File: src/rtl/interboard_rx.sv
// Receive side of the 4-phase Request/Ack interboard link: reassembles four 6-bit words into a 24-bit frame and strobes the decoded move.
// Optional INTERBOARD_PARITY_EN: enforce even parity over frame[23:1] and drop mismatching frames with frame_error.
module interboard_rx #(
    parameter int          TIMEOUT_CYCLES = 100000,
    parameter logic [3:0]  RST_MSG_TYPE   = 4'hF
) (
    input  logic       clk,
    input  logic       rst,
    input  logic       req_in,
    input  logic [5:0] data_in,
    output logic       ack_out,
    output logic       interboard_en,
    output logic       interboard_rst,
    output logic [3:0] interboard_msg_type,
    output logic       interboard_move_dir,
    output logic [4:0] interboard_block_x,
    output logic [2:0] interboard_block_y,
    output logic [5:0] interboard_card,
    output logic [2:0] interboard_sel_len,
    output logic       frame_error
);

    localparam int CW = $clog2(TIMEOUT_CYCLES + 1);
    localparam logic [CW-1:0] TC_LAST = CW'(TIMEOUT_CYCLES - 1);

    typedef enum logic [2:0] {IDLE, CAPTURE, ACK_HI, WAIT_NEXT, DELIVER} state_t;

    state_t        state_q;
    logic          req_meta_q, req_s_q;
    logic [1:0]    wcnt_q;
    logic [23:0]   frame_q;
    logic [CW-1:0] tcnt_q;
    logic          ack_q, en_q, rstp_q, err_q;
    logic [3:0]    msg_type_q;
    logic          move_dir_q;
    logic [4:0]    block_x_q;
    logic [2:0]    block_y_q;
    logic [5:0]    card_q;
    logic [2:0]    sel_len_q;

    logic [23:0]   frame_d;
    logic          frame_ok_d;
    logic          timeout_d;
    logic          unused_bits;

    assign frame_d   = {frame_q[17:0], data_in};
    assign timeout_d = (tcnt_q == TC_LAST);
`ifdef INTERBOARD_PARITY_EN
    assign frame_ok_d = ~(^frame_q[23:1]);
`else
    assign frame_ok_d = 1'b1;
`endif
    // Spare bit (and parity when unchecked) carry no information here.
    assign unused_bits = ^frame_q[1:0];

    always_ff @(posedge clk or posedge rst) begin
        if (rst) begin
            state_q    <= IDLE;
            req_meta_q <= 1'b0;
            req_s_q    <= 1'b0;
            wcnt_q     <= 2'd0;
            frame_q    <= 24'd0;
            tcnt_q     <= '0;
            ack_q      <= 1'b0;
            en_q       <= 1'b0;
            rstp_q     <= 1'b0;
            err_q      <= 1'b0;
            msg_type_q <= 4'd0;
            move_dir_q <= 1'b0;
            block_x_q  <= 5'd0;
            block_y_q  <= 3'd0;
            card_q     <= 6'd0;
            sel_len_q  <= 3'd0;
        end else begin
            req_meta_q <= req_in;
            req_s_q    <= req_meta_q;
            en_q       <= 1'b0;
            rstp_q     <= 1'b0;
            err_q      <= 1'b0;
            case (state_q)
                IDLE: begin
                    ack_q  <= 1'b0;
                    wcnt_q <= 2'd0;
                    tcnt_q <= '0;
                    if (req_s_q) state_q <= CAPTURE;
                end
                CAPTURE: begin
                    frame_q <= frame_d;
                    ack_q   <= 1'b1;
                    tcnt_q  <= '0;
                    state_q <= ACK_HI;
                end
                ACK_HI: begin
                    // A req_s transition always beats a coincident timeout.
                    if (!req_s_q) begin
                        ack_q  <= 1'b0;
                        tcnt_q <= '0;
                        if (wcnt_q == 2'd3) begin
                            state_q <= DELIVER;
                        end else begin
                            wcnt_q  <= wcnt_q + 2'd1;
                            state_q <= WAIT_NEXT;
                        end
                    end else if (timeout_d) begin
                        err_q   <= 1'b1;
                        ack_q   <= 1'b0;
                        wcnt_q  <= 2'd0;
                        tcnt_q  <= '0;
                        state_q <= IDLE;
                    end else begin
                        tcnt_q <= tcnt_q + CW'(1);
                    end
                end
                WAIT_NEXT: begin
                    ack_q <= 1'b0;
                    if (req_s_q) begin
                        tcnt_q  <= '0;
                        state_q <= CAPTURE;
                    end else if (timeout_d) begin
                        err_q   <= 1'b1;
                        wcnt_q  <= 2'd0;
                        tcnt_q  <= '0;
                        state_q <= IDLE;
                    end else begin
                        tcnt_q <= tcnt_q + CW'(1);
                    end
                end
                DELIVER: begin
                    ack_q  <= 1'b0;
                    wcnt_q <= 2'd0;
                    tcnt_q <= '0;
                    if (!frame_ok_d) begin
                        err_q <= 1'b1;
                    end else if (frame_q[23:20] == RST_MSG_TYPE) begin
                        rstp_q <= 1'b1;
                    end else begin
                        en_q       <= 1'b1;
                        msg_type_q <= frame_q[23:20];
                        move_dir_q <= frame_q[19];
                        block_x_q  <= frame_q[18:14];
                        block_y_q  <= frame_q[13:11];
                        card_q     <= frame_q[10:5];
                        sel_len_q  <= frame_q[4:2];
                    end
                    state_q <= IDLE;
                end
                default: begin
                    ack_q   <= 1'b0;
                    state_q <= IDLE;
                end
            endcase
        end
    end

    assign ack_out             = ack_q;
    assign interboard_en       = en_q;
    assign interboard_rst      = rstp_q;
    assign frame_error         = err_q;
    assign interboard_msg_type = msg_type_q;
    assign interboard_move_dir = move_dir_q;
    assign interboard_block_x  = block_x_q;
    assign interboard_block_y  = block_y_q;
    assign interboard_card     = card_q;
    assign interboard_sel_len  = sel_len_q;

endmodule

File: config.mk
export PLATFORM = ihp-sg13g2
export DESIGN_NAME = interboard_rx
export DESIGN_NICKNAME = d
export VERILOG_FILES = /design/src/rtl/interboard_rx.sv
export SDC_FILE = /design/constraint.sdc
export NUM_CORES = 1
export LEC_CHECK = 0
export BUFFER_PORTS_ARGS = -buffer_cell sg13g2_buf_4
export CAP_MARGIN = 20
export CORE_UTILIZATION = 52
export CTS_CLUSTER_SIZE = 4
export DETAILED_ROUTE_END_ITERATION = 10
export GPL_ROUTABILITY_DRIVEN = 0
export PLACE_DENSITY = 0.78
export SLEW_MARGIN = 20
export SYNTH_ARGS = -nofsm -noshare
export SYNTH_HDL_FRONTEND = slang
export SYNTH_SLANG_ARGS = --single-unit
File: constraint.sdc
create_clock -name clk -period 1.6 [get_ports clk]
set_clock_uncertainty 0.1 [all_clocks]
set_input_delay 0.08 -clock clk [delete_from_list [all_inputs] [get_ports clk]]
set_output_delay 0.08 -clock clk [all_outputs]
set_load 0.005 [all_outputs]
Word-level counts from Yosys, hierarchy flattened
Index checks and enable logic that the tools add are counted.
{"block": "word_totals", "in_bits": 9, "reg_bits": 74, "output_inout_bits": 26, "word_cells": 63}
{"block": "classes", "n_eq_ne": 11, "n_bitwise": 1, "addsub": 2, "n_mux": 26, "reduce_logical": 7}
{"operator": "$mux W17", "count": 3}
{"operator": "$pmux W17 S3", "count": 1}
{"operator": "$add A17 B1 Y17 const B", "count": 1}
{"operator": "$eq A17 B17 Y1 const B", "count": 1}
{"operator": "$mux W3", "count": 5}
{"operator": "$pmux W3 S4", "count": 1}
{"operator": "$mux W1", "count": 9}
{"operator": "$mux W2", "count": 4}
{"operator": "$eq A3 B2 Y1 const B", "count": 2}
{"operator": "$ne A3 B3 Y1 const B", "count": 2}
{"operator": "$pmux W2 S3", "count": 1}
{"operator": "$reduce_bool A3 Y1", "count": 2}
{"operator": "$eq A4 B4 Y1 const B", "count": 1}
{"operator": "$ne A2 B2 Y1 const B", "count": 2}
{"operator": "$pmux W1 S2", "count": 2}
{"operator": "$eq A3 B1 Y1 const B", "count": 1}
{"operator": "$eq A3 B3 Y1 const B", "count": 1}
{"operator": "$logic_not A3 Y1", "count": 1}
{"operator": "$reduce_and A3 Y1", "count": 1}
{"operator": "$reduce_or A3 Y1", "count": 1}
{"operator": "$add A2 B1 Y2 const B", "count": 1}
{"operator": "$eq A2 B2 Y1 const B", "count": 1}
{"operator": "$reduce_and A2 Y1", "count": 1}
{"operator": "$reduce_or A2 Y1", "count": 1}
{"operator": "$not A1 Y1", "count": 1}

Longest topological paths before layout
Gate-level depths: netlist of run 1.
{"block": "depth", "depth_word": 4, "mapped_depth": 8, "depth_no_buf": 5}

Least setup slack after synthesis of run 1
Ideal clock, no wire load.
{"block": "synth_timing", "path_type": "register to register", "from": "reg state_q[0]", "to": "reg tcnt_q[13]", "required_ns": 1.380, "synth_period_minus_slack_ns": 1.177, "stages_incl_launch_ff": 8, "arrival_ns": 0.957, "setup_slack_ns": 0.423, "n_path_buf": 2, "setup_ns": 0.120, "cell_sequence": "dfrbpq_1 > buf_16 > o21ai_1 > and3_1 > buf_4 > nand4_1 > xor2_1 > nor2_2"}
{"block": "synth_between", "elab_chain_cells": 3, "elab_cells_between_ends": 8, "classes_between": "eq/ne (4); mux (1); reduce/logical (3)"}
{"item": "from (decl)", "line": "28", "rtl": "state_t state_q;"}
{"item": "from (signal assigned)", "line": "58", "rtl": "state_q <= IDLE;"}
{"item": "from (signal assigned)", "line": "85", "rtl": "if (req_s_q) state_q <= CAPTURE;"}
{"item": "from (signal assigned)", "line": "91", "rtl": "state_q <= ACK_HI;"}
{"item": "$eq A3 B3 Y1 (tied with other cells)", "line": "80", "rtl": "case (state_q)"}
{"item": "$reduce_or A3 Y1 (no source line)"}
{"item": "$pmux W17 S3 / $reduce_bool A3 Y1 (equally long branches)"}
{"item": "to (signal assigned)", "line": "111", "rtl": "tcnt_q <= tcnt_q + CW'(1);"}
{"item": "to (signal assigned)", "line": "125", "rtl": "tcnt_q <= tcnt_q + CW'(1);"}
{"item": "to (decl)", "line": "32", "rtl": "logic [CW-1:0] tcnt_q;"}
Several ways; a longest one is shown, not always the timed one.
A chain may end at the register's enable or synchronous reset.

Final worst setup path of run 1
{"block": "layout_timing", "from": "reg state_q[2]", "to": "reg msg_type_q[0], in the netlist interboard_msg_type[0]"}
{"block": "layout_between", "elab_chain_cells": 2}
{"item": "$eq A3 B3 Y1", "line": "80"}
{"item": "$reduce_and A2 Y1 (no source line)"}
{"item": "to (signal assigned)", "line": "138", "rtl": "msg_type_q <= frame_q[23:20];"}
{"item": "to (decl)", "line": "34", "rtl": "logic [3:0] msg_type_q;"}
No other way between the ends.

==> reports/metrics.yaml, run 1 <==
synth_largest_type_area_fraction_pct: 62.36
number_of_h_tree_branching_levels: 4
num-nets-final: 356
rsz0062_at_grt: "false"
vdd_ir_drop_max_mv: 9.842
drt_first_iter_violations: 130
worstPathBufferInverterCount: 4
top_level_ports: 35
most_frequent_cell_on_the_critical_path: "sg13g2_buf_1"
synthesis.area_um2: 5813
insertion_delay_ps: 330
n_antenna_cell: 0
grt.overflow.total: 0
routed-via-count: 2156
cp_data_arrival_time_ps: 1560
route.detailed.vias_per_inst: 6.142
root_driver: "sg13g2_buf_4"
total_of_buffers_placed_on_input_and_output_ports: 34
dr.pass1.iters: 4
global_route_track_usage_on_metal3_pct: 9.806
violations_in_the_final_reports: "fanout limit"
syn2layout_area_growth_pct: 20.10
synth.distinct_cells: 28
cts_buffers: 17
clock_sink_count: 74
fanout_violations: 1
yosysWarningCount: 1
fp.dieH_um: 140.7
crit_path_end_kind: "flip-flop"
top_usage_layer: "Metal2"
finish.utilization_pct: 65.08
synth.largest_area_cell: "sg13g2_dfrbpq_1"
finalWirelength_mm: 8.393
core_area_um2: 10730
groute.layer.metal4.usage_pct: 0
place_hpwl_mm: 6.216
drt-wirelength-per-cell_um: 23.91
fraction_of_final_layout_cells_sized_beyond_drive_strength_1_pct: 17.66
antenna_violations_before_repair: 0
final.min_clock_period_ps: 1456
maxCapViolations: 0
grt_start_max_net_pins: 17
tns_ps: 0
cts.reportedPaths.clkPinSlew_ps: 30
max_freq_mhz: 686.8
timing.max_slew.rel_slack_pct: 86.28
critPathMaxFanout: 8
die_width_um: 140.7
post_synth_inst_count: 268
timing_worst_setup_path_type: "flip-flop to flip-flop"
clock_tree_from_tritoncts: "done"
postSynthAreaPerCell_um2: 21.69
grt_pass1_wl_mm: 14.13
crit_required_ps: 1700
post-cts-setup-buffer-count: 0
power.density_cell_area_nw_per_um2: 835.5
synth_seq_area_share_pct: 62.36
hold_violations: 0
setup_violations: 0
cp_slowest_cell: "sg13g2_dfrbpq_1"
vias_in_the_first_global_route: 2293
post_synth_main_area_contributors: "sg13g2_dfrbpq_1, sg13g2_mux2_1, sg13g2_nor2_1"
grt_use_metal2_pct: 16.51
well_tap_count: 0
critical_path.top_delay_family: "buffers and inverters"
cp-start-kind: "flip-flop"
initial_utilization_pct: 54.19
leakage_nw: 285.8
fin_crit_sh_pct: 91.00
timing.final.ws_setup_ps: 143.9
dieArea_um2: 19810
post-route-drc-count: 0
place_ws_ps: 137.9
gr-usage-all-layers_pct: 6.381
antenna_violating_nets_post_route: 0
clock_tree.buffer_depth: 2
synthesis.nets: 277
worstMarginPinSlew_ps: 344.0
slew_viol_final: 0
ys_seq_elements: 74
timing.hold.worst.class: "flip-flop to flip-flop"
placementRows: 27
cp_cell_sequence: "buf_2 -> and2_1 -> nand2_2 -> buf_4 -> buf_1 -> buf_1 -> a22oi_1"
outcome: "finished with violations"
cp_slowest_stage_delay_ps: 260
filler_cell_count: 512
## sequential cells by signal, summed over array words and instances, names as in the netlist
signal / flops
ack_out: 1
frame_error: 1
frame_q: 24
interboard_block_x: 5
interboard_block_y: 3
interboard_card: 6
interboard_en: 1
interboard_move_dir: 1
interboard_msg_type: 4
interboard_rst: 1
interboard_sel_len: 3
req_meta_q: 1
req_s_q: 1
state_q: 3
tcnt_q: 17
wcnt_q: 2
## worst register-to-register path, stage by stage, from the launching register on
cell and delay (ps):
sg13g2_dfrbpq_1 260, sg13g2_buf_2 150, sg13g2_and2_1 160, sg13g2_nand2_2 190, sg13g2_buf_4 130, sg13g2_buf_1 160
sg13g2_buf_1 100, sg13g2_a22oi_1 70
## layer usage
metal | up-vias | wire length (µm) | share of wire, %
Metal5 | - | 0 | 0
Metal3 | 36 | 3563 | 42
Metal2 | 968 | 4675 | 56
Metal1 | 1152 | - | -
Metal4 | 0 | 154 | 1.8
## worst paths after layout
path | startpoint | endpoint | slack [ps] | cells past startpoint
min | req_meta_q | req_s_q | 90 | 0
min reg2reg | req_meta_q | req_s_q | 90 | 0
min in group asynchronous | rst | frame_q[10] | 290 | 3
max in group asynchronous | rst | wcnt_q[1] | 600 | 5
max reg2reg | state_q[2] | interboard_msg_type[0] | 140 | 7
max | state_q[2] | interboard_msg_type[0] | 140 | 7
## cell families after synthesis
group	count (synthesis)	synth area share (%)
and+or+nand+nor	84	12.89
DFF	74	62.36
muxes	40	12.48
AOI/OAI and AO/OA	30	5.052
buffers and inverters	29	4.463
xor gates and xnor gates	11	2.747
## cell type report
type                            count  area, µm²  area share [%]
Clock inverter                      6      32.66          0.4678
Clock buffer                       17      391.9           5.613
Timing Repair Buffer               72      909.0           13.02
Multi-Input combinational cell    165       1929           27.62
Inverter                           17      94.35           1.351
Sequential cell                    74       3625           51.92
## cells in the final DEF, fill, tap and decap left out
cell	n
sg13g2_nor4_1	5
sg13g2_nand2_2	1
sg13g2_dlygate4sd3_1	8
sg13g2_buf_8	19
sg13g2_and4_1	2
sg13g2_buf_4	37
sg13g2_mux2_1	40
sg13g2_nand4_1	9
sg13g2_inv_2	1
sg13g2_and2_1	3
sg13g2_nor2_2	1
sg13g2_dfrbpq_1	74
sg13g2_o21ai_1	14
sg13g2_a21oi_2	1
sg13g2_nor2b_1	3
sg13g2_xnor2_1	4
sg13g2_a21o_1	1
sg13g2_a21oi_1	7
sg13g2_a22oi_1	7
sg13g2_buf_1	23
sg13g2_buf_2	2
sg13g2_nor2_1	21
sg13g2_and3_1	3
sg13g2_xor2_1	7
sg13g2_nand2_1	17
sg13g2_inv_1	22
sg13g2_or2_1	1
sg13g2_nand3_1	11
sg13g2_or4_1	1
sg13g2_nand2b_1	2
sg13g2_nor3_1	4
## synth_stat cells
master and n:
sg13g2_and3_1 3, sg13g2_inv_1 17, sg13g2_nand2_2 1, sg13g2_nand4_1 9, sg13g2_nor2_2 1, sg13g2_nor2_1 21, sg13g2_or2_1 1, sg13g2_nand2b_1 2
sg13g2_dfrbpq_1 74, sg13g2_buf_4 4, sg13g2_a22oi_1 7, sg13g2_a21oi_2 1, sg13g2_or4_1 1, sg13g2_buf_2 7, sg13g2_nor3_1 4, sg13g2_xor2_1 7
sg13g2_a21o_1 1, sg13g2_nand3_1 11, sg13g2_nor2b_1 3, sg13g2_buf_16 1, sg13g2_mux2_1 40, sg13g2_xnor2_1 4, sg13g2_and2_1 3, sg13g2_o21ai_1 14
sg13g2_nor4_1 5, sg13g2_a21oi_1 7, sg13g2_nand2_1 17, sg13g2_and4_1 2
## power breakdown
part	total, mW	switching [mW]	internal (mW)
registers	3.49	0.239	3.25
logic	1.11	0.443	0.667
clock network	1.24	0.474	0.764
total	5.83	1.16	4.68
## what timing repair did
| action | CTS | global route |
|---|---|---|
| endpoints found under the setup margin | 0 | 0 |
| gates resized for setup | 0 | 0 |
| hold buffers | 8 | 0 |
| hold endpoints to repair | 10 | 0 |
## stage by stage
step / hold WS (ps) / std cells / instance area (µm²) / total power [mW]
final: 92.77 / 351 / 6982 / 5.834
after global placement: 71.86 / 319 / 6419 / 4.572
after global routing: 101.1 / 351 / 6982 / 6.106
after CTS: 91.55 / 351 / 6982 / 5.872
after detailed placement: 72.07 / 320 / 6427 / 4.619
after floorplan: 12.23 / 268 / 5815 / 4.196
No activity file was read; power rests on OpenSTA's default activity.
==> run 2, diff against run 1 <==
--- a/config.mk
+++ b/config.mk
@@ -8,6 +8,7 @@
 export BUFFER_PORTS_ARGS = -buffer_cell sg13g2_buf_4
 export CAP_MARGIN = 20
 export CORE_UTILIZATION = 52
+export CTS_BUF_LIST = sg13g2_buf_16
 export CTS_CLUSTER_SIZE = 4
 export DETAILED_ROUTE_END_ITERATION = 10
 export GPL_ROUTABILITY_DRIVEN = 0
==> run 2 against run 1 <==
The run still ends with fanout limit unresolved. Sequential power about the same. Final area increased by 5.3%. Core utilization increased by 3.5 points. Worst hold slack got worse by 57 ps. Clock power increased by 73%. Maximum frequency increased by 3.7%. Highest routed layer unchanged.
==> reports/metrics.yaml, run 2 (synthesis results as in run 1) <==
outcome: "finished with violations"
violations_in_the_final_reports: "fanout limit"
routed.top_layer: "Metal4"
fin_crit_sh_pct: 87.75
grt.overflow.total: 0
cts_resized: 0
n_antenna_cell: 0
drt_first_iter_violations: 167
timing.max_slew.rel_slack_pct: 86.41
vias_in_the_first_global_route: 2299
fin_area_um2: 7352
hold_violations: 0
sequential_cell_area_um2: 3625
route.detailed.vias_per_inst: 6.199
antenna_violations_before_repair: 0
filler_cell_count: 475
rsz0062_at_grt: "false"
gr-usage-all-layers_pct: 6.653
dpl-instance-area_um2: 6427
fp.dieH_um: 140.7
power.share.combinational_pct: 16.6
fraction_of_final_layout_cells_sized_beyond_drive_strength_1_pct: 17.66
fanout_violations: 1
maxCapViolations: 0
cp_data_arrival_time_ps: 1390
dieArea_um2: 19810
grt_pass1_wl_mm: 14.72
metal3_length_mm: 3.636
timing.hold.worst.class: "input pin to asynchronous set/reset pin"
cts_buffers: 17
antenna_violating_nets_post_route: 0
place_hpwl_mm: 6.216
timing_worst_setup_path_type: "flip-flop to flip-flop"
root_driver: "sg13g2_buf_16"
number_of_h_tree_branching_levels: 4
syn2layout_area_growth_pct: 26.47
internal-power_mw: 5.459
top_level_ports: 35
cp_cell_sequence: "or4_1 -> nor3_1 -> nand4_1 -> nor4_1 -> nor4_1"
switchingPower_mw: 1.300
well_tap_count: 0
routed-via-count: 2176
setup_violations: 0
cp-start-kind: "flip-flop"
total_of_buffers_placed_on_input_and_output_ports: 34
seq_power_share_pct: 51.8
initial_utilization_pct: 54.19
worstMarginPinSlew_ps: 340.7
clock_tree.buffer_depth: 2
power.density_cell_area_nw_per_um2: 919.4
core_area_um2: 10730
dr.pass1.iters: 4
multi_input_comb_area_um2: 1929
clockPowerShare_pct: 31.7
num-nets-final: 356
worst-r2r-setup-slack_ps: 200
crit_path_end_kind: "flip-flop"
die_width_um: 140.7
metal4_routed_wirelength_um: 134
placementRows: 27
drt-wirelength-per-cell_um: 25.08
sw_ratio_pct: 19.23
timing.reg2reg.worst_path_depth: 5
slew_viol_final: 0
tns_ps: 0
insertion_delay_ps: 210
clock_tree_from_tritoncts: "done"
final.min_clock_period_ps: 1404
wl_metal2_mm: 5.034
clock_sink_count: 74
max_freq_mhz: 712.2
cp_slowest_cell: "sg13g2_nand4_1"
finalWirelength_mm: 8.804
crit_required_ps: 1580
mostFrequentLayoutCell: "sg13g2_dfrbpq_1"
largest-register: "frame_q"
critical_path.reg2reg.endpoint: "wcnt_q[1]"
cts.reportedPaths.clkPinSlew_ps: 20
critPathMaxFanout: 7
most_frequent_cell_on_the_critical_path: "sg13g2_nor4_1"
grt_start_max_net_pins: 17
vdd_ir_drop_max_mv: 4.731
post-route-drc-count: 0
timing.rr.start: "tcnt_q[5]"
largest_register_ff_count: 24
mostFrequentLayoutCells: "sg13g2_dfrbpq_1, sg13g2_mux2_1, sg13g2_buf_4, sg13g2_buf_1, sg13g2_inv_1"
cp_slowest_stage_delay_ps: 320
leakage_nw: 275.4
run 2: cell types whose count changed in the layout (fill, tap and decap cells not counted):
cell and delta:
sg13g2_buf_1 +1, sg13g2_buf_8 -16, sg13g2_dlygate4sd3_1 -1, sg13g2_buf_16 +17, sg13g2_buf_4 -1
run 2: stage by stage:
stage / setup slack, ps / power [mW] / instances / hold WS (ps) / util [%]
3_5_place_dp: 137.9 / 4.619 / 320 / 72.07 / 59.90
5_1_grt: 65.00 / 7.036 / 351 / 23.46 / 68.53
6_report: 195.9 / 6.759 / 351 / 35.73 / 68.53
2_1_floorplan: 423.2 / 4.196 / 268 / 12.23 / -
4_1_cts: 121.1 / 6.804 / 350 / 23.68 / 68.46
3_3_place_gp: 279.3 / 4.572 / 319 / 71.86 / 59.83
run 2: what timing repair did:
item,4_1_cts,5_1_grt
setup endpoints to repair,0,6
hold buffers,7,0
hold endpoints to repair,7,0
setup buffers,0,1
run 2: layout make-up:
type                       count  area share [%]
sequential                    74           49.31
timing repair buffer          72           12.24
clock inverter                 6          0.4442
multi-input combinational    165           26.23
clock buffer                  17           10.49
inverter                      17           1.283
run 2: worst max-delay path, delay by kind of cell (launching register included):
family | cells | cell delay, ps
flops | 1 | 220
simple gates | 5 | 950
run 2: power groups by stage:
stage          clock network, mW  logic [mW]  registers, mW
3_5_place_dp                   0        1.10           3.51
3_3_place_gp                   0        1.07           3.51
6_report                    2.14        1.12           3.50
2_1_floorplan                  0       0.765           3.43
4_1_cts                     2.17        1.13           3.51
5_1_grt                     2.25        1.23           3.55
run 2: worst max path at each step:
stage,depth (start not counted),slack (ps),endpoint,start
2_1_floorplan,7,420,tcnt_q[13],state_q[0]
3_3_place_gp,5,280,wcnt_q[1],tcnt_q[5]
3_5_place_dp,7,140,interboard_msg_type[0],state_q[2]
4_1_cts,7,120,interboard_msg_type[0],state_q[2]
5_1_grt,5,60,wcnt_q[1],tcnt_q[5]
6_report,5,200,wcnt_q[1],tcnt_q[5]
run 2: layer usage:
metal / vias up / GRT usage [%]
Metal1: 1151 / -
Metal2: 983 / 17.62
Metal3: 42 / 9.914
Metal4: 0 / 0
Metal5: - / 0
==> run 3, diff against run 2 <==
--- a/config.mk
+++ b/config.mk
@@ -7,7 +7,8 @@
 export LEC_CHECK = 0
 export BUFFER_PORTS_ARGS = -buffer_cell sg13g2_buf_4
 export CAP_MARGIN = 20
-export CORE_UTILIZATION = 52
+export CORE_ASPECT_RATIO = 1.1
+export CORE_UTILIZATION = 57
 export CTS_BUF_LIST = sg13g2_buf_16
 export CTS_CLUSTER_SIZE = 4
 export DETAILED_ROUTE_END_ITERATION = 10
==> constraint.sdc (replaced) <==
create_clock -name clk -period 1.55 [get_ports clk]
set_clock_uncertainty 0.1 [all_clocks]
set_input_delay 0.0775 -clock clk [delete_from_list [all_inputs] [get_ports clk]]
set_output_delay 0.0775 -clock clk [all_outputs]
set_load 0.005 [all_outputs]
==> run 3 against run 2 <==
Die area shrank 6.6%. Sequential share of layout area grew 0.45 points. Setup slack better by 33 ps. The run still ends with fanout limit unresolved. Maximum frequency up 6.3%. Final area decreased by 0.91%. Core utilization increased by 5.8 points. Via count grew 1.3%.
==> reports/metrics.yaml, run 3 (synthesis results as in run 1) <==
finalWirelength_mm: 8.671
setup.worst_path.start: "tcnt_q[5]"
critical_path_depth: 7
gr-usage-all-layers_pct: 6.920
worstPathBufferInverterCount: 2
placementRows: 27
post-route-drc-count: 0
max_freq_mhz: 756.8
drt-wirelength-per-cell_um: 24.85
antenna_violating_nets_post_route: 0
leakage_nw: 229.4
place_ws_ps: 249.8
maxCapViolations: 0
dr.pass1.iters: 4
final.min_clock_period_ps: 1321
worstMarginPinSlew_ps: 248.5
timing.reg2reg.worst_path_depth: 7
mostFrequentLayoutCell: "sg13g2_dfrbpq_1"
place_hpwl_mm: 6.172
worst-r2r-setup-slack_ps: 230
top_usage_layer: "Metal2"
critical_path.reg2reg.endpoint: "tcnt_q[9]"
fp.dieH_um: 140.9
outcome: "finished with violations"
filler_cell_count: 351
switchingPower_mw: 1.318
fin_area_um2: 7285
global_route_track_usage_on_metal3_pct: 9.865
vdd_ir_drop_max_mv: 8.136
crit_path_end_kind: "flip-flop"
timing.max_slew.rel_slack_pct: 90.09
total_chip_power_mw: 6.902
cp_slowest_stage_delay_ps: 220
dieArea_um2: 18500
power.density_cell_area_nw_per_um2: 947.4
clockPowerShare_pct: 32.0
largest_register_ff_count: 24
hold_violations: 0
dpl-instance-area_um2: 6367
routed-via-count: 2204
most_frequent_cell_on_the_critical_path: "sg13g2_buf_1"
vias_in_the_first_global_route: 2251
well_tap_count: 0
fraction_of_final_layout_cells_sized_beyond_drive_strength_1_pct: 17.19
route.detailed.vias_per_inst: 6.315
top_level_ports: 35
timing.rr.start: "tcnt_q[5]"
cts_buffers: 17
antenna_violations_before_repair: 0
timing.hold.worst.class: "input pin to asynchronous set/reset pin"
fin_worst_hold_slack_ps: 24.45
crit_required_ps: 1540
fin_cells: 349
insertion_delay_ps: 210
timing_worst_setup_path_type: "flip-flop to flip-flop"
clock_tree_from_tritoncts: "done"
cp_data_arrival_time_ps: 1310
tns_ps: 0
violations_in_the_final_reports: "fanout limit"
root_driver: "sg13g2_buf_16"
num-nets-final: 354
initial_utilization_pct: 59.33
grt_start_max_net_pins: 17
largest-register: "frame_q"
grt_pass1_wl_mm: 14.16
cp_slowest_cell: "sg13g2_dfrbpq_1"
sw_ratio_pct: 19.10
n_antenna_cell: 0
die_width_um: 131.3
groute.layer.metal4.usage_pct: 0
grt.overflow.total: 0
power.share.combinational_pct: 15.6
mostFrequentLayoutCells: "sg13g2_dfrbpq_1, sg13g2_mux2_1, sg13g2_buf_4, sg13g2_buf_1, sg13g2_inv_1"
fanout_violations: 1
setup_violations: 0
syn2layout_area_growth_pct: 25.31
slew_viol_final: 0
multi_input_comb_area_um2: 1929
grt_use_metal2_pct: 19.11
cp-start-kind: "flip-flop"
core_area_um2: 9798
setup.worst_path.end: "tcnt_q[9]"
internal-power_mw: 5.583
drt_first_iter_violations: 101
cts.reportedPaths.clkPinSlew_ps: 20
cp_cell_sequence: "or4_1 -> nor3_1 -> nand4_1 -> buf_1 -> buf_1 -> a21oi_2 -> nor2_1"
finish.utilization_pct: 74.35
timing.final.ws_setup_ps: 228.7
critical_path.top_delay_family: "simple AND/OR/NAND/NOR gates"
seq_power_share_pct: 52.4
rsz0062_at_grt: "false"
place.detailed.instances: 319
fin_crit_sh_pct: 85.25
total_of_buffers_placed_on_input_and_output_ports: 34
clock_sink_count: 74
clock_tree.buffer_depth: 2
sequential_cell_area_um2: 3625
critPathMaxFanout: 7
number_of_h_tree_branching_levels: 4
run 3: cell count changes in the layout (fill, tap and decap cells not counted):
cell          change
sg13g2_buf_8      -3
sg13g2_buf_2      +2
sg13g2_buf_4      -1
run 3: power groups by stage:
| stage | logic [mW] | registers [mW] | clock network [mW] |
|---|---|---|---|
| after global routing | 1.19 | 3.67 | 2.30 |
| after floorplan | 0.790 | 3.54 | 0 |
| after CTS | 1.09 | 3.62 | 2.23 |
| after detailed placement | 1.06 | 3.64 | 0 |
| after global placement | 1.04 | 3.62 | 0 |
| final | 1.08 | 3.61 | 2.21 |
run 3: how the worst min path moves through the flow:
stage | depth (start not counted) | to | startpoint
6_report | 2 | interboard_msg_type[2] | rst
5_1_grt | 2 | interboard_msg_type[2] | rst
4_1_cts | 2 | interboard_msg_type[2] | rst
3_5_place_dp | 1 | req_meta_q | req_in
3_3_place_gp | 1 | req_meta_q | req_in
2_1_floorplan | 0 | req_meta_q | req_in
run 3: repair_timing:
| item | in CTS | in global routing |
|---|---|---|
| hold buffers | 7 | 0 |
| hold endpoints to repair | 7 | 0 |
| gates resized for setup | 0 | 0 |
| setup buffers | 0 | 0 |
run 3: layout make-up:
cell class              count  share of cell area (%)
clock buffers              17                   10.59
repair buffers             70                   11.43
inverters                  17                   1.295
clock inverters             6                  0.4483
flip-flops and latches     74                   49.76
multi-input cells         165                   26.48
run 3: worst reg2reg max path, delay by kind of cell, from the launching register on:
kind / cells / stage delay (ps)
and+or+nand+nor: 4 / 500
AOI/OAI and AO/OA: 1 / 110
buffers and inverters: 2 / 270
DFF: 1 / 220
run 3: layer usage:
layer | routed length [µm] | vias to the layer above
Metal5 | 0 | -
Metal1 | - | 1150
Metal2 | 4792 | 1005
Metal3 | 3617 | 49
Metal4 | 261 | 0
